<file path="src/rtl/dh_pkg.sv">
// Shared constants for the Diffie-Hellman exchange controller.
// FSM state codes, operation indices and parameter defaults.
package dh_pkg;

    localparam int DEF_W       = 32;
    localparam int DEF_TIMEOUT = 1024;

    typedef logic [2:0] state_t;
    typedef logic [1:0] op_t;

    localparam state_t S_IDLE  = 3'd0;
    localparam state_t S_ISSUE = 3'd1;
    localparam state_t S_WAIT  = 3'd2;
    localparam state_t S_CHECK = 3'd3;
    localparam state_t S_DONE  = 3'd4;
    localparam state_t S_ERR   = 3'd5;

    localparam op_t OP_PUB_A = 2'd0;
    localparam op_t OP_PUB_B = 2'd1;
    localparam op_t OP_KEY_A = 2'd2;
    localparam op_t OP_KEY_B = 2'd3;

endpackage

</file>
<file path="src/rtl/dh_exchange_ctrl_if.sv">
// Modular-exponentiation engine handshake.
// master = controller side, slave = engine side.
interface dh_exchange_ctrl_if
    import dh_pkg::*;
#(
    parameter int W = DEF_W
);
    logic         eng_start;
    logic [W-1:0] eng_base;
    logic [W-1:0] eng_exp;
    logic [W-1:0] eng_mod;
    logic         eng_done;
    logic [W-1:0] eng_result;

    modport master (
        output eng_start, eng_base, eng_exp, eng_mod,
        input  eng_done, eng_result
    );

    modport slave (
        input  eng_start, eng_base, eng_exp, eng_mod,
        output eng_done, eng_result
    );
endinterface

</file>
<file path="src/rtl/dh_timeout_cnt.sv">
// Clear/enable wait counter; tc flags the last permitted wait cycle.
// Saturates at TIMEOUT-1 so tc stays asserted until cleared.
module dh_timeout_cnt
    import dh_pkg::*;
#(
    parameter int TIMEOUT = DEF_TIMEOUT
) (
    input  logic clk,
    input  logic rst,
    input  logic clr,
    input  logic en,
    output logic tc
);
    localparam int CW = $clog2(TIMEOUT + 1);

    logic [CW-1:0] cnt;

    always_ff @(posedge clk) begin
        if (rst || clr) begin
            cnt <= '0;
        end else if (en && !tc) begin
            cnt <= cnt + CW'(1);
        end
    end

    assign tc = (cnt == CW'(TIMEOUT - 1));

endmodule

</file>
<file path="src/rtl/dh_exchange_ctrl.sv">
// Sequences four modexp operations to derive both public values
// and both parties' shared keys, then reports key agreement.
module dh_exchange_ctrl
    import dh_pkg::*;
#(
    parameter int W       = DEF_W,
    parameter int TIMEOUT = DEF_TIMEOUT
) (
    input  logic               CLK,
    input  logic               RST,
    input  logic               ST,
    input  logic [W-1:0]       G,
    input  logic [W-1:0]       P,
    input  logic [W-1:0]       X,
    input  logic [W-1:0]       Y,
    dh_exchange_ctrl_if.master eng,
    output logic [W-1:0]       pub_a,
    output logic [W-1:0]       pub_b,
    output logic [W-1:0]       key,
    output logic               valid,
    output logic               match,
    output logic               busy,
    output logic               error
);
    state_t       state;
    op_t          op;
    logic         st_q;
    logic         launch;
    logic         in_wait;
    logic         tc;
    logic [W-1:0] g_r, p_r, x_r, y_r;
    logic [W-1:0] pa_r, pb_r, ka_r, kb_r;

    assign launch  = (state == S_IDLE) && ST && !st_q;
    assign in_wait = (state == S_WAIT);

    dh_timeout_cnt #(
        .TIMEOUT (TIMEOUT)
    ) u_tmo (
        .clk (CLK),
        .rst (RST),
        .clr (!in_wait),
        .en  (in_wait && !eng.eng_done),
        .tc  (tc)
    );

    // Operands come from latched registers only, so they stay stable
    // for the whole ISSUE/WAIT window of each operation.
    always_comb begin
        eng.eng_base = g_r;
        eng.eng_exp  = x_r;
        unique case (op)
            OP_PUB_A: ;
            OP_PUB_B: eng.eng_exp = y_r;
            OP_KEY_A: eng.eng_base = pb_r;
            OP_KEY_B: begin
                eng.eng_base = pa_r;
                eng.eng_exp  = y_r;
            end
        endcase
    end

    assign eng.eng_mod   = p_r;
    assign eng.eng_start = (state == S_ISSUE);
    assign valid         = (state == S_DONE);
    assign busy          = (state == S_ISSUE) ||
                           (state == S_WAIT)  ||
                           (state == S_CHECK);

    always_ff @(posedge CLK) begin
        if (RST) begin
            state <= S_IDLE;
            op    <= OP_PUB_A;
            st_q  <= 1'b1;
            g_r   <= '0;
            p_r   <= '0;
            x_r   <= '0;
            y_r   <= '0;
            pa_r  <= '0;
            pb_r  <= '0;
            ka_r  <= '0;
            kb_r  <= '0;
            pub_a <= '0;
            pub_b <= '0;
            key   <= '0;
            match <= 1'b0;
            error <= 1'b0;
        end else begin
            st_q <= ST;
            unique case (state)
                S_IDLE: begin
                    if (launch) begin
                        g_r   <= G;
                        p_r   <= P;
                        x_r   <= X;
                        y_r   <= Y;
                        op    <= OP_PUB_A;
                        error <= 1'b0;
                        state <= (P < W'(2)) ? S_ERR : S_ISSUE;
                    end
                end
                S_ISSUE: state <= S_WAIT;
                S_WAIT: begin
                    if (eng.eng_done) begin
                        unique case (op)
                            OP_PUB_A: pa_r <= eng.eng_result;
                            OP_PUB_B: pb_r <= eng.eng_result;
                            OP_KEY_A: ka_r <= eng.eng_result;
                            OP_KEY_B: kb_r <= eng.eng_result;
                        endcase
                        if (op == OP_KEY_B) begin
                            state <= S_CHECK;
                        end else begin
                            op    <= op + 2'd1;
                            state <= S_ISSUE;
                        end
                    end else if (tc) begin
                        state <= S_ERR;
                    end
                end
                S_CHECK: begin
                    pub_a <= pa_r;
                    pub_b <= pb_r;
                    key   <= ka_r;
                    match <= (ka_r == kb_r);
                    state <= S_DONE;
                end
                S_DONE: state <= S_IDLE;
                S_ERR: begin
                    error <= 1'b1;
                    state <= S_IDLE;
                end
                default: state <= S_IDLE;
            endcase
        end
    end

endmodule

</file>
<file path="src/flat_wrapper.sv">
// flat-port wrapper written by rule: the top's interface ports become plain ports
module dh_exchange_ctrl_flat import dh_pkg::*;
#(
    parameter int W       = DEF_W,
    parameter int TIMEOUT = DEF_TIMEOUT
)
  (CLK, RST, ST, G, P, X, Y, pub_a, pub_b, key, valid, match, busy, error, eng_eng_start, eng_eng_base, eng_eng_exp, eng_eng_mod, eng_eng_done, eng_eng_result);
  dh_exchange_ctrl_if #(.W(W)) eng_i ();
  input  logic CLK;
  input  logic RST;
  input  logic ST;
  input  logic [W-1:0] G;
  input  logic [W-1:0] P;
  input  logic [W-1:0] X;
  input  logic [W-1:0] Y;
  output logic [W-1:0] pub_a;
  output logic [W-1:0] pub_b;
  output logic [W-1:0] key;
  output logic valid;
  output logic match;
  output logic busy;
  output logic error;
  output wire logic [$bits(eng_i.eng_start)-1:0] eng_eng_start;
  output wire logic [$bits(eng_i.eng_base)-1:0] eng_eng_base;
  output wire logic [$bits(eng_i.eng_exp)-1:0] eng_eng_exp;
  output wire logic [$bits(eng_i.eng_mod)-1:0] eng_eng_mod;
  input wire logic [$bits(eng_i.eng_done)-1:0] eng_eng_done;
  input wire logic [$bits(eng_i.eng_result)-1:0] eng_eng_result;
  assign eng_eng_start = eng_i.eng_start;
  assign eng_eng_base = eng_i.eng_base;
  assign eng_eng_exp = eng_i.eng_exp;
  assign eng_eng_mod = eng_i.eng_mod;
  assign eng_i.eng_done = eng_eng_done;
  assign eng_i.eng_result = eng_eng_result;
  dh_exchange_ctrl #(.W(W), .TIMEOUT(TIMEOUT)) u_core (.CLK(CLK), .RST(RST), .ST(ST), .G(G), .P(P), .X(X), .Y(Y), .eng(eng_i), .pub_a(pub_a), .pub_b(pub_b), .key(key), .valid(valid), .match(match), .busy(busy), .error(error));
endmodule
</file>
<file path="config.mk">
export PLATFORM = asap7
export DESIGN_NAME = dh_exchange_ctrl_flat
export DESIGN_NICKNAME = d
export VERILOG_FILES = /design/src/rtl/dh_pkg.sv /design/src/rtl/dh_exchange_ctrl_if.sv /design/src/rtl/dh_timeout_cnt.sv /design/src/rtl/dh_exchange_ctrl.sv /design/src/flat_wrapper.sv
export SDC_FILE = /design/constraint.sdc
export NUM_CORES = 1
export LEC_CHECK = 0
export ABC_CLOCK_PERIOD_IN_PS = 380
export BUFFER_PORTS_ARGS = -buffer_cell BUFx4_ASAP7_75t_R
export CAP_MARGIN = 20
export CORE_ASPECT_RATIO = 0.8
export CORE_MARGIN = 2
export CORE_UTILIZATION = 45
export CORNER = TC
export CTS_BUF_LIST = BUFx2_ASAP7_75t_R
export CTS_CLUSTER_SIZE = 20
export DETAILED_ROUTE_END_ITERATION = 6
export HOLD_SLACK_MARGIN = 2.0
export PLACE_DENSITY = 0.77
export RECOVER_POWER = 100
export SYNTH_ARGS = -nofsm -noshare
export SYNTH_HDL_FRONTEND = slang
export SYNTH_SLANG_ARGS = --single-unit
</file>
<file path="constraint.sdc">
# times in ps, capacitances in fF
create_clock -name CLK -period 380 [get_ports CLK]
set_input_delay 76 -clock CLK [delete_from_list [all_inputs] [get_ports CLK]]
set_output_delay 76 -clock CLK [all_outputs]
set_load 0.5 [all_outputs]
</file>
==> summary.md, run 1 <==
| Metric | Value |
|---|---|
| MaxCap Viol Count | `0` |
| Area grow syn2layout | `25.4%` |
| Final Instance Count excl. Fillers | `2,451` |
| Crit-path leading delay family | `flip-flops` |
| Max-slew violations | `27` |
| GPL Wtd Cong | `0.570` |
| Final min period | `421 ps` |
| Vias in the first global route | `16,200` |
| Capturing point of the worst reg2reg path | `u_core.pub_b[3]` |
| WL M3 | `2880 µm` |
| Yosys top cell by area | `DFFHQNx1` |
| Global-route usage over all layers | `9.88%` |
| CTS H-tree depth | `2` |
| Status | `finished, violations left` |
| Die ar. | `716 µm²` |
| Critical path endpoint category | `output pin` |
| Avg WL per Cell | `2.52 µm` |
| Leak | `0.324 µW` |
| Seq/Total Area, Yosys | `46.5%` |
| RSZ-0062 raised after global routing | `true` |
| Final setup viols | `110` |
| Critical path fanouts, max | `22` |
| Drc violations | `0` |
| Starting DRC count in detailed routing | `541` |
| Final-stage net count | `2,377` |
| Mean post-synth cell area | `0.133 µm²` |
| Vias per inst | `7.23` |
| Core Region | `506 µm²` |
| Adder-cell area share of the yosys netlist | `0%` |
| Crit path launch | `u_core.op[0]` |
| Rows | `74` |
| Setup ws final | `-40.6 ps` |
| Seq pwr share | `54.3%` |
| ANT nets after route | `0` |
| Worst Setup EP | `eng_eng_base[27]` |
| Clock share of power | `30.5%` |
| Sw Ratio | `26.3%` |
| Tcrit/Tclk final | `111%` |
| Reg2Reg Setup Slack | `-15 ps` |
| Total grt overflow | `0` |
| XOR/XNOR Fraction of Synth Area | `1.86%` |
| Final Hold Viols | `0` |
| Largest cells by area after synthesis | `DFFHQNx1 (46%), OA211x2 (19%), NAND2x1 (12%), INVx1 (4.7%), OR2x2 (3.8%)` |
| Int Power | `1670 µW` |
| Largest net degree at the start of global routing | `161` |
| Yosys top cell area share | `46.5%` |
| Post-synthesis compound-gate area fraction | `23.3%` |
| Vias | `17,700` |
| Port Buf Inserts | `360` |
| Synth warn | `1` |
| Die Ht | `24.3 µm` |
| Clk_skew | `13.1 ps` |
| Reg clk slew, reported paths | `30 ps` |
| Largest stage delay on the critical path | `75 ps` |
| Fin area | `292 µm²` |
| Seq cells post-synth | `371` |
| Psw | `595 µW` |
| I/O Pins | `361` |
| Max Freq | `2380 MHz` |
| CTS Buf Count | `61` |
| WHS Path Cells | `3` |
| Main combinational cell family by area after synthesis | `compound AO/OA/AOI/OAI gates` |
| VDD IR max | `2550 µV` |
| CP required | `304 ps` |
| Antenna cell count | `0` |
| Cell Area, Placed | `266 µm²` |
| Pwr Total | `2270 µW` |
| Share of post-route cells with drive strength above 1 | `55.4%` |
| Worst-case reg-to-reg path depth | `5` |
| Clock tree sinks | `371` |
| Latest clock arrival within the worst-skew pair | `115 ps` |
| HPWL after DPL | `4250 µm` |
| FFs w/ async S/R, synth | `0%` |
| Net Count, Synth | `1,917` |
| Setup CP Type | `reg2out` |
| First-pass GRT wire length | `9090 µm` |
| Top FF cell, synth | `DFFHQNx1` |
| Die Wd | `29.4 µm` |
| M4 WL | `636 µm` |
| Final hold slack | `18.8 ps` |
| Most instantiated cells after synthesis | `OA211x2 (386), DFFHQNx1 (371), NAND2x1 (324), INVx1 (250), BUFx2 (109)` |
| Worst-Margin Slew | `335 ps` |
| DR top layer | `M5` |
| WL M2 | `2210 µm` |
| Setup Slack @ Placement | `47.8 ps` |
| WP depth | `6` |
| Initial Util | `46.0%` |
| Synth Instances | `1,753` |
| Netlist Area Pre-Place | `233 µm²` |
| Simple-gate share of the synthesized area | `18.6%` |
| Pwr dens | `7770 nW/µm²` |
| Most numerous cell in the Yosys netlist | `OA211x2` |
| CP cell instances | `BUFx3 -> BUFx12f -> NAND2x1 -> OA211x2 -> AO21x1 -> BUFx4` |
| CP Launch Type | `flip-flop` |
| # placed instances | `2,181` |
| Root buf cell | `BUFx2` |
| Drt first pass iters | `4` |
| Combinational power share | `15.1%` |
| Longest Clk Path Bufs | `3` |
| Final WL | `6180 µm` |
| Slowest-stage cell, CP | `DFFHQNx3` |
| CTS tree | `built` |
| Data arrival, critical path | `345 ps` |
| Worst hold path class | `in2reg` |
| Max-slew headroom | `-4.70%` |
| Violated checks | `slew limit, setup timing` |
| Cell variety after synth | `32` |
| CP bufs+invs | `3` |
| RR Startpoint | `u_core.state[1]` |
through the flow:
stage | utilization [%] | TNS (ps)
after detailed placement | 52.6 | 0
after global placement | 52.6 | 0
final | 57.7 | -2149
after global routing | 57.7 | -3880
after CTS | 56.6 | -2412
after floorplan | - | 0
metal layers:
layer / vias to the layer above / track usage [%]
M5: 0 / 4.47
M2: 9499 / 21.4
M6: 0 / 0
M1: 6794 / -
M4: 344 / 3.66
M3: 1092 / 19.0
M7: - / 0
worst min-delay path by stage:
stage | startpoint | endpoint
after floorplan | u_core.u_tmo.cnt[5] | u_core.u_tmo.cnt[5]
after global placement | u_core.u_tmo.cnt[5] | u_core.u_tmo.cnt[5]
after detailed placement | u_core.u_tmo.cnt[5] | u_core.u_tmo.cnt[5]
after CTS | X[17] | u_core.x_r[17]
after global routing | Y[20] | u_core.y_r[20]
final | eng_eng_result[22] | u_core.pa_r[22]
power by group through the flow:
stage	registers [µW]	logic, µW	clock network, µW
floorplan	1280	168	0
global placement	1280	284	0
detailed placement	1280	286	0
CTS	1230	323	697
global route	1230	358	742
finish	1230	343	692
cells in the final DEF (no fill, tap or decap), types with 23 or more instances in the layout:
cell type and n:
BUFx2 236, BUFx6f 30, INVx1 249, NAND2x2 39, BUFx4 313, AO21x1 36, OA21x2 37, XOR2x2 26
OA211x2 386, BUFx4f 23, NAND2x1 287, OR2x2 102, DFFHQNx1 369
area by class of cell:
| cell class | count | area (µm²) |
|---|---|---|
| multi-input cells | 990 | 104 |
| fillers | 2451 | 214 |
| repair buffers | 539 | 55.2 |
| clock buffers | 92 | 6.71 |
| flip-flops and latches | 371 | 108 |
| inverters | 250 | 11.0 |
| clock inverters | 23 | 1.43 |
| well taps | 186 | 5.42 |
worst min-delay path, cell delays in order:
cell and delay, ps:
BUFx2 16, BUFx4 27, OA211x2 31
logic make-up (layout without fill, tap and decap cells):
kind of cell | Yosys count | after routing
AOI/OAI and AO/OA | 476 | 476
xor gates and xnor gates | 27 | 27
buffers and inverters | 392 | 904
DFF | 371 | 371
and+or+nand+nor | 487 | 487
repair_timing:
item	CTS	global route
hold endpoints to repair	164	84
gates resized for setup	102	51
cloned	8	1
endpoints found under the setup margin	64	66
pin swaps	23	17
setup buffers	12	3
hold buffers	68	64
Power figures use the tool's default switching activity.
==> run 2: changes to the inputs <==
--- a/config.mk
+++ b/config.mk
@@ -15,9 +15,11 @@
 export CTS_BUF_LIST = BUFx2_ASAP7_75t_R
 export CTS_CLUSTER_SIZE = 20
 export DETAILED_ROUTE_END_ITERATION = 6
+export GPL_TIMING_DRIVEN = 1
 export HOLD_SLACK_MARGIN = 2.0
 export PLACE_DENSITY = 0.77
 export RECOVER_POWER = 100
+export SKIP_LAST_GASP = 1
 export SYNTH_ARGS = -nofsm -noshare
 export SYNTH_HDL_FRONTEND = slang
 export SYNTH_SLANG_ARGS = --single-unit
==> run 2 against run 1 <==
  * The flow still finishes with violations (slew limit, setup timing)
  * Flip-flop and latch count unchanged
  * Sequential power about the same
  * Clock skew decreased by 0.19 ps
  * Largest cell class unchanged
  * Hold slack barely moved
  * Via count barely moved
  * Critical path type unchanged
  * Clock power hardly changed
==> summary.md, run 2 (synthesis results as in run 1) <==
| Metric | Value |
|---|---|
| Psw | `595 µW (about the same)` |
| Port Buf Inserts | `360 (unchanged)` |
| Setup ws final | `-41.1 ps (-0.585 ps)` |
| Max-slew headroom | `-12.5% (-7.8 points)` |
| Critical path fanouts, max | `22 (unchanged)` |
| VDD IR max | `2560 µV (about the same)` |
| Critical path endpoint category | `output pin` |
| Latest clock arrival within the worst-skew pair | `115 ps (about the same)` |
| Largest net degree at the start of global routing | `161 (unchanged)` |
| Setup CP Type | `reg2out` |
| Capturing point of the worst reg2reg path | `u_core.pub_b[3]` |
| Largest stage delay on the critical path | `74 ps (about the same)` |
| Max Freq | `2370 MHz (-0.14%)` |
| RSZ-0062 raised after global routing | `true` |
| Tcrit/Tclk final | `111% (+0.15 points)` |
| Final setup viols | `121 (+10%)` |
| Drt first pass iters | `4 (unchanged)` |
| Leak | `0.324 µW (about the same)` |
| Int Power | `1670 µW (about the same)` |
| HP Start | `eng_eng_result[22]` |
| Sw Ratio | `26.2% (about the same)` |
| Seq pwr share | `54.4% (about the same)` |
| Worst hold path class | `in2reg` |
| Footprint of the multi-input gates | `104 µm² (about the same)` |
| Clock tree sinks | `371 (unchanged)` |
| Worst-case reg-to-reg path depth | `5 (unchanged)` |
| Pwr Total | `2270 µW (about the same)` |
| I/O Pins | `361 (unchanged)` |
| Drc violations | `0 (unchanged)` |
| CP cell instances | `BUFx3 -> BUFx12f -> NAND2x1 -> OA211x2 -> AO21x1 -> BUFx4` |
| Max-slew violations | `42 (+56%)` |
| Sequential cell area | `108 µm² (unchanged)` |
| Final Instance Count excl. Fillers | `2,451 (unchanged)` |
| Starting DRC count in detailed routing | `565 (+4.4%)` |
| Vias per inst | `7.23 (about the same)` |
| Clk_skew | `12.9 ps (-0.193 ps)` |
| CP required | `304 ps (about the same)` |
| Share of post-route cells with drive strength above 1 | `55.3% (about the same)` |
| Final-stage net count | `2,377 (unchanged)` |
| # placed instances | `2,181 (unchanged)` |
| CTS H-tree depth | `2 (unchanged)` |
| Die Wd | `29.4 µm (unchanged)` |
| Setup Slack @ Placement | `47.8 ps (unchanged)` |
| HPWL after DPL | `4250 µm (unchanged)` |
| Status | `finished, violations left` |
| CP Launch Type | `flip-flop` |
| Longest Clk Path Bufs | `3 (unchanged)` |
| Rows | `74 (unchanged)` |
| Combinational power share | `15.1% (about the same)` |
| ANT nets after route | `0 (unchanged)` |
| MaxCap Viol Count | `0 (unchanged)` |
| CTS tree | `built` |
| Commonest non-fill, non-tap cell in the layout | `OA211x2` |
| Worst-Margin Slew | `360 ps (+24.9 ps)` |
| Area grow syn2layout | `25.4% (about the same)` |
| Most frequent cells in the layout | `OA211x2 (386), DFFHQNx1 (369), BUFx4 (328)` |
| WHS Path Cells | `3 (unchanged)` |
| Root buf cell | `BUFx2` |
| First-pass GRT wire length | `9090 µm (about the same)` |
| Data arrival, critical path | `345 ps (about the same)` |
| Die ar. | `716 µm² (unchanged)` |
| Total grt overflow | `0 (unchanged)` |
| Initial Util | `46.0% (unchanged)` |
| Vias in the first global route | `16,200 (+0.043%)` |
| Core Region | `506 µm² (unchanged)` |
| Violated checks | `slew limit, setup timing` |
| Reg2Reg Setup Slack | `-22 ps (-6 ps)` |
| RR Startpoint | `u_core.state[1]` |
| Slowest-stage cell, CP | `DFFHQNx3` |
| CTS Buf Count | `61 (unchanged)` |
| Pwr dens | `7770 nW/µm² (about the same)` |
| Final min period | `421 ps (+0.585 ps)` |
| Avg WL per Cell | `2.52 µm (about the same)` |
| Final Hold Viols | `0 (unchanged)` |
| Antenna cell count | `0 (unchanged)` |
| Die Ht | `24.3 µm (unchanged)` |
| Final WL | `6190 µm (about the same)` |
| GPL Wtd Cong | `0.570 (unchanged)` |
| Global-route usage over all layers | `9.88% (unchanged)` |
| Reg clk slew, reported paths | `30 ps (about the same)` |
| Fillers | `2,461 (+0.41%)` |
| Hold endpoint | `u_core.pa_r[22]` |
| Vias | `17,700 (+0.011%)` |
| Clock share of power | `30.6% (about the same)` |
-- run 2: repair_timing --
item,CTS,global route
resized for setup,78,57
pin swaps,22,17
setup buffers,12,3
endpoints found under the hold margin,164,83
setup endpoints to repair,64,66
hold buffers,68,63
gates cloned,8,1
-- run 2: layer usage --
| metal | vias up | routed length, µm | track usage (%) |
|---|---|---|---|
| M5 | 0 | 457 | 4.37 |
| M1 | 6794 | - | - |
| M3 | 1053 | 2870 | 19.1 |
| M7 | - | 0 | 0 |
| M6 | 0 | 0 | 0 |
| M4 | 348 | 620 | 3.67 |
| M2 | 9536 | 2240 | 21.4 |
-- run 2: how the worst max path moves through the flow --
stage / startpoint / end / depth (start not counted)
floorplan: u_core.op[0] / eng_eng_exp[22] / 5
global placement: eng_eng_done / u_core.pa_r[4] / 7
detailed placement: eng_eng_done / u_core.pa_r[3] / 7
CTS: u_core.op[0] / eng_eng_base[18] / 6
global route: u_core.op[0] / eng_eng_base[27] / 6
finish: u_core.op[0] / eng_eng_base[27] / 6
-- run 2: cell type report --
| cell class | instances | area share [%] |
|---|---|---|
| sequential | 371 | 37.1 |
| multi-input combinational | 990 | 35.6 |
| timing repair buffer | 539 | 18.9 |
| inverter | 250 | 3.76 |
| clock buffer | 92 | 2.30 |
| tap | 186 | 1.86 |
| clock inverter | 23 | 0.490 |
-- run 2: power by group through the flow --
stage	sequential [µW]	combinational, µW	clock [µW]
after floorplan	1280	168	0
after global placement	1280	284	0
after detailed placement	1280	286	0
after CTS	1230	320	697
after global routing	1230	357	742
final	1230	342	692
-- run 2: through the flow --
stage / utilization (%) / hold slack (ps) / TNS (ps) / area, µm²
6_report: 57.7 / 18.9 / -2588 / 292
5_1_grt: 57.7 / 1.94 / -4029 / 292
4_1_cts: 56.5 / 3.24 / -2517 / 286
3_5_place_dp: 52.6 / 56.7 / 0 / 266
3_3_place_gp: 52.6 / 55.9 / 0 / 266
2_1_floorplan: - / 54.1 / 0 / 233
-- run 2: critical path: cells and delay by family (launching register included) --
family / cells / cell delay, ps
AO/OA/AOI/OAI: 2 / 61
buffers and inverters: 3 / 74
flip-flops: 1 / 74
AND/OR/NAND/NOR: 1 / 11
==> run 3: changes to the inputs <==
--- a/config.mk
+++ b/config.mk
@@ -12,7 +12,7 @@
 export CORE_MARGIN = 2
 export CORE_UTILIZATION = 45
 export CORNER = TC
-export CTS_BUF_LIST = BUFx2_ASAP7_75t_R
+export CTS_BUF_LIST = BUFx8_ASAP7_75t_R
 export CTS_CLUSTER_SIZE = 20
 export DETAILED_ROUTE_END_ITERATION = 6
 export GPL_TIMING_DRIVEN = 1
==> run 3 against run 2 <==
  * The flow still finishes with violations (slew limit, setup timing)
  * Routed wire length down 4.9%
  * Die area did not move
  * Total power up 8.7%
==> summary.md, run 3 (synthesis results as in run 1) <==
| Metric | Value |
|---|---|
| Status | `finished, violations left` |
| Violated checks | `slew limit, setup timing` |
| Setup ws final | `-36.5 ps (+4.64 ps)` |
| Commonest non-fill, non-tap cell in the layout | `OA211x2` |
| Sequential cell area | `108 µm² (about the same)` |
| CTS Buf Count | `44 (-28%)` |
| Longest Clk Path Bufs | `3 (unchanged)` |
| GPL Wtd Cong | `0.570 (unchanged)` |
| CTS tree | `built` |
| Share of post-route cells with drive strength above 1 | `50.0% (-5.3 points)` |
| Global-route usage over all layers | `9.43% (-0.44 points)` |
| Starting DRC count in detailed routing | `541 (-4.2%)` |
| Vias in the first global route | `15,400 (-4.8%)` |
| Setup CP Type | `reg2out` |
| Pwr dens | `8780 nW/µm² (+13%)` |
| ANT nets after route | `0 (unchanged)` |
| Final Hold Viols | `0 (unchanged)` |
| Data arrival, critical path | `341 ps (-5 ps)` |
| Seq pwr share | `50.5% (-3.9 points)` |
| Clock tree sinks | `371 (unchanged)` |
| Latest clock arrival within the worst-skew pair | `88 ps (-28 ps)` |
| Crit-path leading delay family | `flip-flops` |
| Die ar. | `716 µm² (unchanged)` |
| Final-stage net count | `2,218 (-6.7%)` |
| Die Wd | `29.4 µm (unchanged)` |
| Drc violations | `0 (unchanged)` |
| MaxCap Viol Count | `0 (unchanged)` |
| Leak | `0.310 µW (-4.4%)` |
| CP bufs+invs | `2 (-1)` |
| CTS H-tree depth | `2 (unchanged)` |
| Initial Util | `46.0% (unchanged)` |
| Clk_skew | `5.88 ps (-7.06 ps)` |
| Vias | `16,900 (-4.8%)` |
| CP Launch Type | `flip-flop` |
| Final min period | `417 ps (-4.64 ps)` |
| Sw Ratio | `22.7% (-3.5 points)` |
| CP cell instances | `BUFx24 -> NAND2x2 -> OA21x2 -> BUFx4` |
| Avg WL per Cell | `2.59 µm (+2.5%)` |
| Psw | `560 µW (-5.9%)` |
| Pwr Total | `2460 µW (+8.7%)` |
| Total grt overflow | `0 (unchanged)` |
| Worst hold path class | `in2reg` |
| RSZ-0062 raised after global routing | `true` |
| Largest stage delay on the critical path | `86 ps (+12 ps)` |
| Hold_buf cts | `0 (-100%)` |
| Combinational power share | `12.2% (-2.9 points)` |
| Most frequent cells in the layout | `OA211x2 (386), DFFHQNx1 (370), BUFx4 (353)` |
| First-pass GRT wire length | `8680 µm (-4.6%)` |
| Final setup viols | `68 (-44%)` |
| Critical path fanouts, max | `34 (+55%)` |
| Int Power | `1900 µW (+14%)` |
| I/O Pins | `361 (unchanged)` |
| Reg clk slew, reported paths | `15 ps (-14 ps)` |
| HPWL after DPL | `4250 µm (unchanged)` |
| Tcrit/Tclk final | `110% (-1.2 points)` |
| Max-slew headroom | `-10.2% (+2.2 points)` |
| Drt first pass iters | `7 (+3)` |
| Footprint of the multi-input gates | `103 µm² (-0.67%)` |
| Antenna cell count | `0 (unchanged)` |
| Slowest-stage cell, CP | `DFFHQNx3` |
| Port Buf Inserts | `360 (unchanged)` |
| Vias per inst | `7.42 (+2.6%)` |
| Max-slew violations | `38 (-9.5%)` |
| Clock share of power | `37.3% (+6.7 points)` |
| Max Freq | `2400 MHz (+1.1%)` |
| Critical path endpoint category | `output pin` |
| VDD IR max | `2910 µV (+14%)` |
| Core Region | `506 µm² (unchanged)` |
| CP required | `304 ps (about the same)` |
| Worst-Margin Slew | `353 ps (-7.13 ps)` |
| Largest net degree at the start of global routing | `161 (unchanged)` |
| Fillers | `2,535 (+3.0%)` |
| Root buf cell | `BUFx8` |
| Die Ht | `24.3 µm (unchanged)` |
| Area grow syn2layout | `20.6%` |
| Rows | `74 (unchanged)` |
| Final WL | `5880 µm (-4.9%)` |
| Final Core Density | `55.5% (-2.2 points)` |
[run 3: power groups by stage]
stage | clock (µW) | combinational, µW | sequential (µW)
after floorplan | 0 | 168 | 1280
after global placement | 0 | 284 | 1280
after detailed placement | 0 | 286 | 1280
after CTS | 927 | 288 | 1240
after global routing | 970 | 315 | 1240
final | 919 | 300 | 1250
[run 3: repair_timing]
item                       4_1_cts  5_1_grt
pin swaps                        0       19
setup buffers                    1        7
gates cloned                     0        6
setup endpoints to repair       64       64
resized for setup                7       55
[run 3: routing by layer]
| metal | routed length (µm) | global-route usage, % | up-vias |
|---|---|---|---|
| M3 | 2620 | 17.6 | 1078 |
| M1 | - | - | 6458 |
| M6 | 0 | 0 | 0 |
| M5 | 509 | 5.00 | 0 |
| M2 | 2130 | 20.2 | 9019 |
| M7 | 0 | 0 | - |
| M4 | 631 | 3.83 | 325 |
[run 3: final cells by class]
class	count	area share, %
Multi-Input combinational cell	990	36.7
Sequential cell	371	38.5
Inverter	250	3.91
Clock inverter	25	0.462
Timing Repair Buffer	397	15.0
Tap cell	186	1.93
Clock buffer	55	3.43
[run 3: final timing paths]
| path | startpoint | endpoint | slack [ps] | cells after the start |
|---|---|---|---|---|
| worst max-delay path | u_core.op[0] | eng_eng_exp[17] | -37 | 4 |
| worst min-delay path | RST | u_core.op[1] | 22 | 2 |
| worst max register to register | u_core.state[1] | u_core.pub_b[11] | -9 | 5 |
| worst min register to register | u_core.u_tmo.cnt[5] | u_core.u_tmo.cnt[5] | 56 | 1 |
[run 3: metrics by stage]
step           instances  TNS [ps]  worst slack, ps  hold slack (ps)  instance area, µm²
6_report            2274     -1018            -36.5             22.1                 281
3_5_place_dp        2181         0             47.8             56.7                 266
4_1_cts             2262      -352            -12.5             13.3                 278
2_1_floorplan       1753         0             97.2             54.1                 233
5_1_grt             2274     -1457            -35.2             17.0                 281
3_3_place_gp        2181         0             51.2             55.9                 266
